$ cat config.mk
export PLATFORM = asap7
export DESIGN_NAME = alu_div_flat
export DESIGN_NICKNAME = d
export VERILOG_FILES = /design/src/rtl/alu_div_if.sv /design/src/rtl/alu_div.sv /design/src/flat_wrapper.sv
export SDC_FILE = /design/constraint.sdc
export NUM_CORES = 1
export LEC_CHECK = 0
export ABC_AREA = 1
export BUFFER_PORTS_ARGS = -buffer_cell BUFx2_ASAP7_75t_R
export CAP_MARGIN = 20
export CORE_ASPECT_RATIO = 1.75
export CORE_UTILIZATION = 60
export CORNER = TC
export DETAILED_ROUTE_END_ITERATION = 6
export PLACE_DENSITY_LB_ADDON = 0.25
export SYNTH_ARGS = -nofsm -noshare
export SYNTH_HDL_FRONTEND = slang
export SYNTH_SLANG_ARGS = --single-unit
$ cat constraint.sdc
# times in ps, capacitances in fF
create_clock -name clk -period 690 [get_ports clk]
set_input_delay 103.5 -clock clk [delete_from_list [all_inputs] [get_ports clk]]
set_output_delay 103.5 -clock clk [all_outputs]
set_load 0.5 [all_outputs]
$ cat src/rtl/alu_div_if.sv
// Request/response bundle between the ALU operand mux and the iterative divider.
// The master side issues requests; the slave side (divider) returns busy/done/result.
interface alu_div_if #(
  parameter int DATA_WIDTH = 32
);
  logic                  div_start_i;
  logic [1:0]            div_op_i;
  logic [DATA_WIDTH-1:0] div_src1_i;
  logic [DATA_WIDTH-1:0] div_src2_i;
  logic                  flush_i;
  logic                  div_busy_o;
  logic                  div_done_o;
  logic [DATA_WIDTH-1:0] div_result_o;

  modport master (
    output div_start_i, div_op_i, div_src1_i, div_src2_i, flush_i,
    input  div_busy_o, div_done_o, div_result_o
  );

  modport slave (
    input  div_start_i, div_op_i, div_src1_i, div_src2_i, flush_i,
    output div_busy_o, div_done_o, div_result_o
  );
endinterface

$ cat src/rtl/alu_div.sv
// Radix-2 restoring RV32M divider (DIV/DIVU/REM/REMU), one quotient bit per cycle.
// Division by zero and signed overflow are resolved at the accepting edge.
module alu_div #(
  parameter int DATA_WIDTH = 32,
  parameter int CNT_WIDTH  = 6
) (
  input  logic     clk,
  input  logic     rst_n,
  alu_div_if.slave bus
);

  typedef enum logic [1:0] {
    S_IDLE = 2'd0,
    S_CALC = 2'd1,
    S_DONE = 2'd2
  } state_e;

  localparam logic [DATA_WIDTH-1:0] ZERO_W  = {DATA_WIDTH{1'b0}};
  localparam logic [DATA_WIDTH-1:0] ONES_W  = {DATA_WIDTH{1'b1}};
  localparam logic [DATA_WIDTH-1:0] MIN_NEG = {1'b1, {(DATA_WIDTH-1){1'b0}}};
  localparam logic [CNT_WIDTH-1:0]  CNT_ONE = {{(CNT_WIDTH-1){1'b0}}, 1'b1};
  localparam logic [CNT_WIDTH-1:0]  CNT_ZERO = {CNT_WIDTH{1'b0}};
  localparam logic [CNT_WIDTH-1:0]  CNT_LAST = CNT_WIDTH'(DATA_WIDTH - 1);

  function automatic logic [DATA_WIDTH-1:0] neg_f(input logic [DATA_WIDTH-1:0] v);
    return (~v) + {{(DATA_WIDTH-1){1'b0}}, 1'b1};
  endfunction

  function automatic logic [DATA_WIDTH-1:0] abs_f(input logic [DATA_WIDTH-1:0] v,
                                                  input logic                  is_signed);
    logic [DATA_WIDTH-1:0] r;
    if (is_signed && v[DATA_WIDTH-1]) begin
      r = neg_f(v);
    end else begin
      r = v;
    end
    return r;
  endfunction

  state_e                state_q, state_d;
  logic [CNT_WIDTH-1:0]  cnt_q, cnt_d;
  logic [DATA_WIDTH-1:0] quot_q, quot_d;
  logic [DATA_WIDTH-1:0] rem_q, rem_d;
  logic [DATA_WIDTH-1:0] dvsr_q, dvsr_d;
  logic                  qsign_q, qsign_d;
  logic                  rsign_q, rsign_d;
  logic                  rem_sel_q, rem_sel_d;
  logic [DATA_WIDTH-1:0] result_q, result_d;

  logic                  is_signed_s;
  logic                  accept_s;
  logic                  dvsr_zero_s;
  logic                  ovf_s;
  logic [DATA_WIDTH:0]   shifted_s;
  logic [DATA_WIDTH:0]   trial_s;
  logic                  qbit_s;
  logic [DATA_WIDTH-1:0] rem_nxt_s;
  logic [DATA_WIDTH-1:0] quot_nxt_s;

  // State and datapath registers
  always_ff @(posedge clk or negedge rst_n) begin
    if (!rst_n) begin
      state_q   <= S_IDLE;
      cnt_q     <= CNT_ZERO;
      quot_q    <= ZERO_W;
      rem_q     <= ZERO_W;
      dvsr_q    <= ZERO_W;
      qsign_q   <= 1'b0;
      rsign_q   <= 1'b0;
      rem_sel_q <= 1'b0;
      result_q  <= ZERO_W;
    end else begin
      state_q   <= state_d;
      cnt_q     <= cnt_d;
      quot_q    <= quot_d;
      rem_q     <= rem_d;
      dvsr_q    <= dvsr_d;
      qsign_q   <= qsign_d;
      rsign_q   <= rsign_d;
      rem_sel_q <= rem_sel_d;
      result_q  <= result_d;
    end
  end

  // Next-state, operand capture and one restoring step per CALC cycle
  always_comb begin
    state_d   = state_q;
    cnt_d     = cnt_q;
    quot_d    = quot_q;
    rem_d     = rem_q;
    dvsr_d    = dvsr_q;
    qsign_d   = qsign_q;
    rsign_d   = rsign_q;
    rem_sel_d = rem_sel_q;
    result_d  = result_q;

    is_signed_s = ~bus.div_op_i[0];
    accept_s    = bus.div_start_i && ((state_q == S_IDLE) || (state_q == S_DONE));
    dvsr_zero_s = (bus.div_src2_i == ZERO_W);
    ovf_s       = is_signed_s && (bus.div_src1_i == MIN_NEG) && (bus.div_src2_i == ONES_W);

    shifted_s  = {rem_q, quot_q[DATA_WIDTH-1]};
    trial_s    = shifted_s - {1'b0, dvsr_q};
    qbit_s     = ~trial_s[DATA_WIDTH];
    rem_nxt_s  = qbit_s ? trial_s[DATA_WIDTH-1:0] : shifted_s[DATA_WIDTH-1:0];
    quot_nxt_s = {quot_q[DATA_WIDTH-2:0], qbit_s};

    if (bus.flush_i) begin
      state_d = S_IDLE;
    end else begin
      case (state_q)
        S_IDLE, S_DONE: begin
          if (accept_s) begin
            cnt_d     = CNT_ZERO;
            rem_d     = ZERO_W;
            quot_d    = abs_f(bus.div_src1_i, is_signed_s);
            dvsr_d    = abs_f(bus.div_src2_i, is_signed_s);
            qsign_d   = is_signed_s && (bus.div_src1_i[DATA_WIDTH-1] ^ bus.div_src2_i[DATA_WIDTH-1]);
            rsign_d   = is_signed_s && bus.div_src1_i[DATA_WIDTH-1];
            rem_sel_d = bus.div_op_i[1];
            // Corner cases bypass the iteration and deliver in the next cycle
            if (dvsr_zero_s) begin
              state_d  = S_DONE;
              result_d = bus.div_op_i[1] ? bus.div_src1_i : ONES_W;
            end else if (ovf_s) begin
              state_d  = S_DONE;
              result_d = bus.div_op_i[1] ? ZERO_W : MIN_NEG;
            end else begin
              state_d = S_CALC;
            end
          end else if (state_q == S_DONE) begin
            state_d = S_IDLE;
          end else begin
            state_d = S_IDLE;
          end
        end
        S_CALC: begin
          rem_d  = rem_nxt_s;
          quot_d = quot_nxt_s;
          cnt_d  = cnt_q + CNT_ONE;
          if (cnt_q == CNT_LAST) begin
            state_d = S_DONE;
            if (rem_sel_q) begin
              result_d = rsign_q ? neg_f(rem_nxt_s) : rem_nxt_s;
            end else begin
              result_d = qsign_q ? neg_f(quot_nxt_s) : quot_nxt_s;
            end
          end else begin
            state_d = S_CALC;
          end
        end
        default: begin
          state_d = S_IDLE;
        end
      endcase
    end
  end

  assign bus.div_busy_o   = (state_q == S_CALC);
  assign bus.div_done_o   = (state_q == S_DONE);
  assign bus.div_result_o = result_q;

endmodule
$ cat src/flat_wrapper.sv
// flat-port wrapper written by rule: the top's interface ports become plain ports
module alu_div_flat 
#(
  parameter int DATA_WIDTH = 32,
  parameter int CNT_WIDTH  = 6
)
  (clk, rst_n, bus_div_start_i, bus_div_op_i, bus_div_src1_i, bus_div_src2_i, bus_flush_i, bus_div_busy_o, bus_div_done_o, bus_div_result_o);
  alu_div_if #(.DATA_WIDTH(DATA_WIDTH)) bus_i ();
  input  logic clk;
  input  logic rst_n;
  input wire logic [$bits(bus_i.div_start_i)-1:0] bus_div_start_i;
  input wire logic [$bits(bus_i.div_op_i)-1:0] bus_div_op_i;
  input wire logic [$bits(bus_i.div_src1_i)-1:0] bus_div_src1_i;
  input wire logic [$bits(bus_i.div_src2_i)-1:0] bus_div_src2_i;
  input wire logic [$bits(bus_i.flush_i)-1:0] bus_flush_i;
  output wire logic [$bits(bus_i.div_busy_o)-1:0] bus_div_busy_o;
  output wire logic [$bits(bus_i.div_done_o)-1:0] bus_div_done_o;
  output wire logic [$bits(bus_i.div_result_o)-1:0] bus_div_result_o;
  assign bus_i.div_start_i = bus_div_start_i;
  assign bus_i.div_op_i = bus_div_op_i;
  assign bus_i.div_src1_i = bus_div_src1_i;
  assign bus_i.div_src2_i = bus_div_src2_i;
  assign bus_i.flush_i = bus_flush_i;
  assign bus_div_busy_o = bus_i.div_busy_o;
  assign bus_div_done_o = bus_i.div_done_o;
  assign bus_div_result_o = bus_i.div_result_o;
  alu_div #(.DATA_WIDTH(DATA_WIDTH), .CNT_WIDTH(CNT_WIDTH)) u_core (.clk(clk), .rst_n(rst_n), .bus(bus_i));
endmodule
### After elaboration in Yosys (flattened, before gate mapping)

Cells that the tools add are included.

* equal/unequal tests: 8
* muxes and demuxes: 25
* bitwise operators: 8
* $add $sub $neg: 6
* reduce and logical (&&, ||, !) cells: 14

Operators with widths (number)
* $mux 32: 14
* $pmux 32 s2: 3
* $add 32x1->32 const B: 4
* $not 32->32: 4
* $eq 32x32->1 const B: 2
* $sub 33x32->33: 1
* $logic_not 32->1: 1
* $pmux 6 s2: 1
* $mux 2: 5
* $add 6x1->6 const B: 1
* $eq 6x5->1 const B: 1
* $logic_and 1x1->1: 6
* $mux 6: 1
* $reduce_and 3->1: 2
* $reduce_and 5->1: 1
* $ne 2x1->1 const B: 2
* $pmux 2 s2: 1
* $ne 3x1->1 const B: 1
* $not 1->1: 3
* $eq 2x1->1 const B: 1
* $eq 2x2->1 const B: 1
* $logic_not 2->1: 1
* $reduce_bool 2->1: 1
* $reduce_or 2->1: 1
* other kinds (2): 2

* register bits: 139
* input port bits: 70

### Depth between registers and ports, before layout

Gate-level depths: netlist (run 1).

* depth in word-level cells: 8
* depth in mapped cells: 23
* gate-level depth less buffers: 22

### Worst setup path after synthesis (run 1)

Ideal clock, no wire load.

* path type: register -> register
* start: reg u_core.quot_q[31]
* end: reg u_core.result_q[27], in the netlist u_core.bus.div_result_o[27]
* cell stages (with the launch flop): 23
* path slack: 120.6 ps
* data arrival time: 546.6 ps
* path buffers: 2
* setup time: 22.8 ps
* cells stage by stage: DFFASRHQNx1 INVx1 NOR2x1 FAx1 INVx1 NOR2x1 OAI21x1 OAI21x1 NAND2x1 AOI21x1 OAI21x1 NAND2x2 BUFx6f BUFx4f OAI21x1 NAND2x2 NOR2x1 AND2x2 AOI21x1 NOR2x1 AOI21x1 AOI21x1 OAI21x1

* longest elaborated chain between the ends: 8
* elaborated cells between the ends (all ways): 12
* classes of those cells: 3 x add/sub; 6 x mux; 3 x bitwise

Ends and longest elaborated chain
* start, declared: line alu_div.sv:42 `logic [DATA_WIDTH-1:0] quot_q, quot_d;`
* start signal, assigned: line alu_div.sv:75 `quot_q <= quot_d;`
* $sub 33x32->33: line alu_div.sv:103 `trial_s = shifted_s - {1'b0, dvsr_q};`
* $mux 32 or $not 1->1 (tied branches): line alu_div.sv:105, alu_div.sv:104
* $not 32->32: line alu_div.sv:26 `return (~v) + {{(DATA_WIDTH-1){1'b0}}, 1'b1};`
* $add 32x1->32: line alu_div.sv:26
* $mux 32, on equally long branches: line alu_div.sv:144, alu_div.sv:146
* $mux 32 *: line alu_div.sv:143 `if (rem_sel_q) begin`
* $mux 32 *: line alu_div.sv:141 `if (cnt_q == CNT_LAST) begin`
* $pmux 32 s2 *: line alu_div.sv:111 `case (state_q)`
* end signal, assigned: line alu_div.sv:81 `result_q <= result_d;`
* end, declared: line alu_div.sv:48 `logic [DATA_WIDTH-1:0] result_q, result_d;`

Mark *: on every way between the ends. The rest lies on a longest branch, timed or not. The select of a mux whose other input is x is not followed.
A chain may end at the register's enable or synchronous reset.

### Worst setup path after layout (run 1)

Same ends and word-level chain as after synthesis.

==> results of run 1 <==
[power groups by stage]
| stage | sequential [mW] | clock, mW | combinational, mW |
|---|---|---|---|
| after global routing | 0.396 | 0.329 | 2.17 |
| after floorplan | 0.367 | 0 | 1.86 |
| after global placement | 0.392 | 0 | 2.05 |
| after detailed placement | 0.393 | 0 | 2.07 |
| final | 0.391 | 0.319 | 2.09 |
| after CTS | 0.390 | 0.320 | 2.07 |
[critical path, cell delays in order, from the launching register on]
cell	delay, ps
DFFASRHQNx1	70
INVx1	25
NOR2x1	23
FAx1	49
OAI21x1	23
AOI21x1	21
NAND2x1	13
AOI21x1	19
OAI21x1	30
NAND3x2	50
NAND2x2	51
BUFx3	49
NOR2x2	17
NOR2x2	16
NAND2x1	29
NOR2x1	23
AND2x2	27
AOI21x1	18
NOR2x1	20
AOI21x1	15
AOI21x1	16
OAI21x1	13
[area by class of cell]
type	instances	share of cell area, %
Clock buffer	26	2.82
Clock inverter	3	0.113
Inverter	257	4.64
Multi-Input combinational cell	1408	62.0
Sequential cell	139	21.5
Tap cell	188	2.24
Tie cell	139	2.48
Timing Repair Buffer	128	4.16
[state kept, by name (all words and copies together), names as in the netlist]
register / flops
u_core.bus.div_result_o: 32
u_core.cnt_q: 6
u_core.dvsr_q: 32
u_core.qsign_q: 1
u_core.quot_q: 32
u_core.rem_q: 32
u_core.rem_sel_q: 1
u_core.rsign_q: 1
u_core.state_q: 2
[through the flow]
step / worst slack, ps / std cells / hold slack (ps) / utilization [%] / instance area, µm²
final: 38.6 / 2288 / 47.5 / 66.4 / 245
after floorplan: 121 / 2020 / 55.8 / - / 229
after CTS: 46.9 / 2288 / 45.9 / 66.4 / 245
after detailed placement: 38.1 / 2259 / 58.3 / 64.5 / 238
after global routing: 11.0 / 2288 / 46.4 / 66.4 / 245
after global placement: 38.3 / 2259 / 58.5 / 64.5 / 238
[kinds of logic after synthesis]
| logic type | Yosys count |
|---|---|
| flip-flops | 139 |
| adder cells (fa/ha/maj) | 1 |
| AND/OR/NAND/NOR | 641 |
| AO/OA/AOI/OAI | 625 |
| buffers and inverters | 334 |
| XOR/XNOR | 141 |
| other | 1 |
[layer usage]
metal  track usage (%)  share of wire, %  up-vias
M7                   0                 0        -
M6                   0                 0        0
M5                4.82               4.6        0
M4                2.39               8.7      146
M3                34.4                58     1028
M2                27.2                29     9507
M1                   -                 -     6428
[layout by cell type, fill, tap and decap left out, types with 5 or more instances in the layout]
cell type,Yosys,final
AND3x1,51,51
NOR2x2,29,29
NAND2x2,16,16
INVx2,7,9
BUFx16f,0,16
NOR2x1,220,220
BUFx8,0,5
AND4x1,20,20
TIEHIx1,1,139
XOR2x2,104,104
AO22x1,29,29
OAI21x1,170,170
OR2x2,10,10
XNOR2x2,35,35
OA21x2,34,34
BUFx2,56,103
AOI21x1,161,161
INVx1,250,248
OR3x1,14,14
BUFx3,7,17
AND2x2,61,61
NOR3x1,8,8
OAI22x1,16,16
AND5x1,8,8
BUFx6f,11,8
DFFASRHQNx1,139,139
NAND3x1,7,7
AO21x1,205,205
NAND2x1,186,186
[final timing paths]
path	end	slack, ps
max	u_core.bus.div_result_o[27]	39
min	u_core.dvsr_q[29]	47
max reg2reg	u_core.bus.div_result_o[27]	39
min reg2reg	u_core.bus.div_result_o[1]	59
max in group asynchronous	u_core.quot_q[2]	480
min in group clk	u_core.dvsr_q[0]	52
==> impl_metrics.yaml, run 1 <==
run_status:
  status: "complete, no violations"
detailed_routing:
  ant_nets: 0
  wl_per_cell_um: 2.37
  wl_m4_um: 472
  drtIter0Drc: 332
  firstDrtPassIters: 4
  drc_errors: 0
  via_per_inst: 7.48
  wl_m2_um: 1580
  num_vias: 17109
  dr_wl_m3_um: 3130
  drt-total-wl_um: 5430
sta:
  setup_viol: 0
  slew_headroom_pct: 16.0
  worstMarginPinSlew_ps: 269
  hold_viol: 0
  fin_crit_sh_pct: 94.4
  slew_violations: 0
  clock_skew_ps: 8.21
  clock.fmax_ghz: 1.54
  rsz0062_at_grt: "false"
  period_needed_ps: 651
  final.setup.tns_ps: 0
clock_network:
  cts_max_level: 4
  clock-sinks: 139
  clock_latency_ps: 81
  cts_root_buf: "BUFx8"
  numCtsBuffers: 17
  cts_setup_buffers: 0
  cts.repair.resized: 0
  cts_tree: "done"
  cts_hold_buffers: 0
  clk_pin_slew_worst_paths_ps: 13
  clockBufferDepth: 2
worst_hold_path:
  hp-class: "in -> async"
floorplan:
  start_util_pct: 60.5
  dieArea_um2: 456
  placementRows: 94
  fp.dieH_um: 27.5
  coreArea_um2: 369
  pin_count: 104
  fp.dieW_um: 16.6
synthesis:
  netlist.area_leader.share_pct: 23.6
  synthXorXnorAreaFrac_pct: 10.2
  yosys-top-cells-count: "INVx1, NOR2x1, AO21x1, NAND2x1, OAI21x1"
  synthCells: 1882
  ys_seq_area_share_pct: 23.6
  yosys.area_share.simple_pct: 27.5
  synth_top_flop_cell: "DFFASRHQNx1"
  synth_area_leaders: "DFFASRHQNx1, OAI21x1, NOR2x1, AOI21x1, AO21x1"
  synth_most_common_cell: "INVx1"
  yosys.area_share.adder_pct: 0.0916
  yosysWarnings: 1
  synth_comb_area_leader: "compound AO/OA/AOI/OAI gates"
  synth.distinct_cells: 43
  synth_compound_area_share_pct: 30.4
  async_reset_ff_share_pct: 100
  yosys.area.top_type: "DFFASRHQNx1"
  syn_avg_cell_area_um2: 0.118
  synth_area_um2: 223
  ys_ff_latch: 139
pwr:
  combPwrFrac_pct: 74.7
  internal_power_mw: 1.29
  p_per_area_nw_per_um2: 11400
  vdd_ir_drop_max_mv: 4.87
  power_frac_seq_pct: 14.0
  p_sw_mw: 1.52
  finalPower_mw: 2.80
  p_leak_nw: 179
  clock_power_share_pct: 11.4
  switching_share_pct: 54.1
worst_setup_path:
  cp-start-kind: "register"
  cp.required_ps: 749
  ff2ff_path_depth: 21
  startpoint: "u_core.quot_q[31]"
  critPathKind: "reg -> reg"
  critPathMaxFanout: 15
  r2r-start: "u_core.quot_q[31]"
  cp-end-kind: "register"
  cp.arrival_ps: 710
global_routing:
  grt_max_degree: 72
  first_global_vias: 15975
  grt_pass1_wl_um: 8300
  grtUsageTotal_pct: 14.3
  overflow: 0
cells_and_area:
  fillCellCount: 2034
  multiInputGateArea_um2: 152
  antennaDiodeCount: 0
  regArea_um2: 52.7
  drive_above_1_share_pct: 22.2
  fin_nets: 2161
  area.growth.synth_to_final_pct: 9.86
placement:
  hpwl_um: 4410
  gp_congestion: 0.631
  port_buffers: 103
run:
  drv_cap: 0
Note: power is estimated with default switching activity, not from simulation.
==> run 2, diff against run 1 <==
- CORE_UTILIZATION: 60 -> 30
==> run 2 against run 1 <==
Effect of this change: sequential share of layout area decreased by 0.23 points; global-route usage decreased by 5.3 points; critical endpoint is now u_core.bus.div_result_o[21]; cell area increased by 1.1%; first-iteration DRC count decreased by 25%; clock skew increased by 1.3 ps; combinational power about the same; largest power group unchanged.
==> impl_metrics.yaml, run 2 (same netlist as run 1, synthesis figures left out) <==
clock_network:
  cts_max_level: 4
  clock_latency_ps: 85
  clk_pin_slew_worst_paths_ps: 15
  cts_hold_buffers: 0
  cts_root_buf: "BUFx8"
  numCtsBuffers: 17
  cts_setup_buffers: 0
  cts_tree: "done"
  clock-sinks: 139
  clockBufferDepth: 2
  cts.repair.resized: 0
sta:
  hold_viol: 0
  rsz0062_at_grt: "false"
  clock_skew_ps: 9.52
  period_needed_ps: 638
  slew_violations: 0
  clock.fmax_ghz: 1.57
  slew_headroom_pct: 17.4
  setup_viol: 0
  fin_crit_sh_pct: 92.5
  worstMarginPinSlew_ps: 264
  final.setup.tns_ps: 0
  hold_slack_ps: 27.9
cells_and_area:
  fin_nets: 2162
  fin_area_um2: 248
  stdcell_count: 2370
  regArea_um2: 52.7
  area.growth.synth_to_final_pct: 11.1
  final_common_cell: "INVx1"
  antennaDiodeCount: 0
  final_cell_mix: "INVx1, NOR2x1, AO21x1"
  multiInputGateArea_um2: 152
  fillCellCount: 3706
  drive_above_1_share_pct: 22.3
floorplan:
  dieArea_um2: 860
  placementRows: 133
  fp.dieH_um: 38.1
  pin_count: 104
  start_util_pct: 30.2
  fp.dieW_um: 22.6
  coreArea_um2: 739
detailed_routing:
  drt-total-wl_um: 6340
  drtIter0Drc: 248
  wl_m4_um: 250
  num_vias: 16668
  ant_nets: 0
  via_per_inst: 7.03
  dr_wl_m3_um: 3850
  wl_m2_um: 2000
  wl_per_cell_um: 2.68
  firstDrtPassIters: 5
  drc_errors: 0
placement:
  port_buffers: 103
  dp.cells: 2338
  dpl_cell_area_um2: 240
  gp_congestion: 0.608
  hpwl_um: 5230
pwr:
  p_per_area_nw_per_um2: 11400
  vdd_ir_drop_max_mv: 4.75
  p_leak_nw: 179
  finalPower_mw: 2.81
worst_setup_path:
  critPathMaxFanout: 10
  cp.required_ps: 751
  cp.arrival_ps: 700
  cp-start-kind: "register"
  cp-end-kind: "register"
  critPathKind: "reg -> reg"
run:
  drv_cap: 0
run_status:
  status: "complete, no violations"
global_routing:
  grtUsageTotal_pct: 9.01
  first_global_vias: 16042
  grt_pass1_wl_um: 9350
  grt_max_degree: 85
  overflow: 0
worst_hold_path:
  hp-class: "in -> async"
==> run 2: changes by cell type in the layout (fill, tap and decap cells not counted), sizes merged <==
cell,change
BUF,-6
CKINVDC,+2
INV,+8
==> run 2: area by class of cell <==
cell class	instances	share of cell area, %
Multi-Input combinational cell	1408	61.4
Tie cell	139	2.46
Clock inverter	13	0.701
Timing Repair Buffer	129	4.18
Inverter	257	4.59
Clock buffer	19	2.30
Sequential cell	139	21.3
Tap cell	266	3.13
==> run 2: stage by stage <==
step           util, %  worst slack (ps)
6_report          33.5              51.8
3_5_place_dp      32.5              47.3
2_1_floorplan        -               121
4_1_cts           33.5              55.8
3_3_place_gp      32.5              49.0
5_1_grt           33.5              26.3
==> run 2: worst paths after layout <==
check	from	end	slack (ps)	depth (start not counted)
worst max-delay path	u_core.quot_q[31]	u_core.bus.div_result_o[21]	52	20
worst min-delay path	rst_n	u_core.quot_q[3]	28	1
worst max register to register	u_core.quot_q[31]	u_core.bus.div_result_o[21]	52	20
worst min register to register	u_core.bus.div_result_o[3]	u_core.bus.div_result_o[3]	62	1
max in group asynchronous	rst_n	u_core.dvsr_q[31]	498	2
min in group clk	bus_div_src2_i[0]	u_core.dvsr_q[0]	48	2
==> run 2: layer usage <==
metal | share of wire, % | track usage [%] | vias to the layer above
M4 | 3.9 | 1.41 | 106
M1 | - | - | 6434
M2 | 32 | 15.8 | 9568
M3 | 61 | 22.9 | 560
M5 | 3.8 | 2.62 | 0
M6 | 0 | 0 | 0
M7 | 0 | 0 | -
==> run 2: worst max-delay path: stages, from the launching register on <==
cell and delay, ps:
DFFASRHQNx1 70, INVx1 25, NOR2x1 22, FAx1 49, INVx1 28, NOR2x1 17
OAI21x1 12, OAI21x1 25, NAND2x1 15, AOI21x1 24, OAI21x1 23, NAND2x2 45
NAND2x1 28, NOR2x2 35, AND3x1 61, AND3x1 39, NOR2x1 15, AND2x2 26
OAI21x1 15, AOI21x1 19, OAI21x1 14
==> run 2: power by group <==
part           switching [mW]  leakage, nW  internal, mW  total, mW
Combinational            1.32          146         0.785       2.10
Clock                   0.131         10.6         0.186      0.316
Sequential             0.0975         22.4         0.295      0.393
==> run 3, diff against run 2 <==
- CELL_PAD_IN_SITES_DETAIL_PLACEMENT: not set -> 1
- CELL_PAD_IN_SITES_GLOBAL_PLACEMENT: not set -> 1
==> run 3 against run 2 <==
Effect of this change: register-to-register slack got worse by 2 ps; critical endpoint is now u_core.bus.div_result_o[19]; utilization barely moved; via count rose by 0.98%; non-clock buffer count rose by 2; clock skew rose by 0.36 ps; final cell count did not move.
==> impl_metrics.yaml, run 3 (same netlist as run 1, synthesis figures left out) <==
worst_setup_path:
  critPathKind: "reg -> reg"
  critPathMaxStageDelay_ps: 67
  cp-start-kind: "register"
  cp_slowest_cell: "DFFASRHQNx1"
  cp-end-kind: "register"
  path_cells: "INVx1, NOR2x1, FAx1, INVx1, NOR2x1, OAI21x1, OAI21x1, NAND2x1, AOI21x1, OAI21x1, BUFx6f, AOI21x1, NOR2x1, INVx1, NAND2x2, NOR2x2, NAND2x2, NAND2x2, NAND2x2, NOR2x1, AOI21x1, AOI21x1, OAI21x1"
  critPathMaxFanout: 24
  cp.required_ps: 749
  cp.arrival_ps: 699
floorplan:
  coreArea_um2: 739
  pin_count: 104
  fp.dieH_um: 38.1
  fp.dieW_um: 22.6
  dieArea_um2: 860
  placementRows: 133
  start_util_pct: 30.2
sta:
  setup_ws_ps: 50.0
  hold_slack_ps: 33.4
  clock.fmax_ghz: 1.56
  slew_violations: 0
  worstMarginPinSlew_ps: 217
  rsz0062_at_grt: "false"
  slew_headroom_pct: 32.1
  fin_crit_sh_pct: 92.8
  hold_viol: 0
  setup_viol: 0
  period_needed_ps: 640
  clock_skew_ps: 9.88
placement:
  dpl_cell_area_um2: 240
  port_buffers: 103
  dp.cells: 2340
  gp_congestion: 0.584
  hpwl_um: 5570
  dpl_worst_slack_ps: -6.67
clock_network:
  clockBufferDepth: 2
  cts_max_level: 4
  clock_latency_ps: 85
  clk_pin_slew_worst_paths_ps: 13
  cts_tree: "done"
  cts_root_buf: "BUFx8"
  cts_setup_buffers: 0
  numCtsBuffers: 17
  cts.repair.resized: 0
  cts_hold_buffers: 0
  clock-sinks: 139
detailed_routing:
  drc_errors: 0
  wl_m4_um: 215
  wl_per_cell_um: 2.83
  drtIter0Drc: 199
  drt-total-wl_um: 6700
  wl_m2_um: 2190
  firstDrtPassIters: 3
  via_per_inst: 7.10
  dr_wl_m3_um: 4130
  ant_nets: 0
  num_vias: 16832
cells_and_area:
  final_common_cell: "INVx1"
  area.growth.synth_to_final_pct: 10.9
  final_cell_mix: "INVx1, NOR2x1, AO21x1"
  antennaDiodeCount: 0
  stdcell_count: 2370
  fin_nets: 2164
  drive_above_1_share_pct: 22.3
  fin_area_um2: 247
  fillCellCount: 4457
pwr:
  finalPower_mw: 2.82
  p_per_area_nw_per_um2: 11400
  p_leak_nw: 179
  vdd_ir_drop_max_mv: 4.01
worst_hold_path:
  hp-class: "in -> async"
run:
  drv_cap: 0
global_routing:
  grt_max_degree: 66
  grtUsageTotal_pct: 9.51
  first_global_vias: 16510
  grt_pass1_wl_um: 9840
  overflow: 0
run_status:
  status: "complete, no violations"
run 3: changes by cell type in the layout (fill, tap and decap cells not counted), moves of 2 or more:
cell / change
CKINVDCx5p33: -2
INVx6: -4
BUFx2: +3
BUFx8: +2
BUFx6f: +2
INVx5: -2
run 3: layout make-up:
| class | count | area (µm²) | share of cell area, % |
|---|---|---|---|
| Multi-Input combinational cell | 1408 | 152 | 61.4 |
| Clock buffer | 26 | 6.66 | 2.69 |
| Clock inverter | 4 | 0.335 | 0.136 |
| Sequential cell | 139 | 52.7 | 21.3 |
| Timing Repair Buffer | 131 | 10.5 | 4.25 |
| Tap cell | 266 | 7.76 | 3.14 |
| Tie cell | 139 | 6.08 | 2.46 |
| Inverter | 257 | 11.4 | 4.60 |
run 3: power breakdown:
group | switching, mW | total (mW) | internal [mW]
clock | 0.113 | 0.316 | 0.203
sequential | 0.0972 | 0.393 | 0.295
combinational | 1.33 | 2.11 | 0.783
total | 1.54 | 2.82 | 1.28
run 3: per-stage QoR:
| step | util [%] | setup TNS [ps] |
|---|---|---|
| floorplan | - | 0 |
| global placement | 32.5 | -20.4 |
| detailed placement | 32.5 | -15.4 |
| CTS | 33.5 | 0 |
| global route | 33.5 | 0 |
| finish | 33.5 | 0 |
run 3: layer usage:
metal,vias to the layer above,global-route usage [%],part of all wire (%)
M1,6435,-,-
M2,9800,17.0,33
M3,499,24.5,62
M4,98,1.38,3.2
M5,0,2.08,2.5
M6,0,0,0
M7,-,0,0
run 3: worst max-delay path: cells and delay by family (launching register included):
family,cells,cell delay [ps]
compound gates,8,151
flops,1,67
simple gates,10,227
fa+ha+maj,1,37
buf+inv,4,119
run 3: worst paths after layout:
check                      slack [ps]                   startpoint  cells after the start                           to
setup / recovery                   50            u_core.quot_q[31]                     23  u_core.bus.div_result_o[19]
hold / removal                     33                        rst_n                      1            u_core.dvsr_q[28]
setup reg to reg                   50            u_core.quot_q[31]                     23  u_core.bus.div_result_o[19]
hold reg to reg                    59  u_core.bus.div_result_o[10]                      1  u_core.bus.div_result_o[10]
max in group asynchronous         494                        rst_n                      2              u_core.rem_q[9]
min in group clk                   49            bus_div_src2_i[0]                      2             u_core.dvsr_q[0]
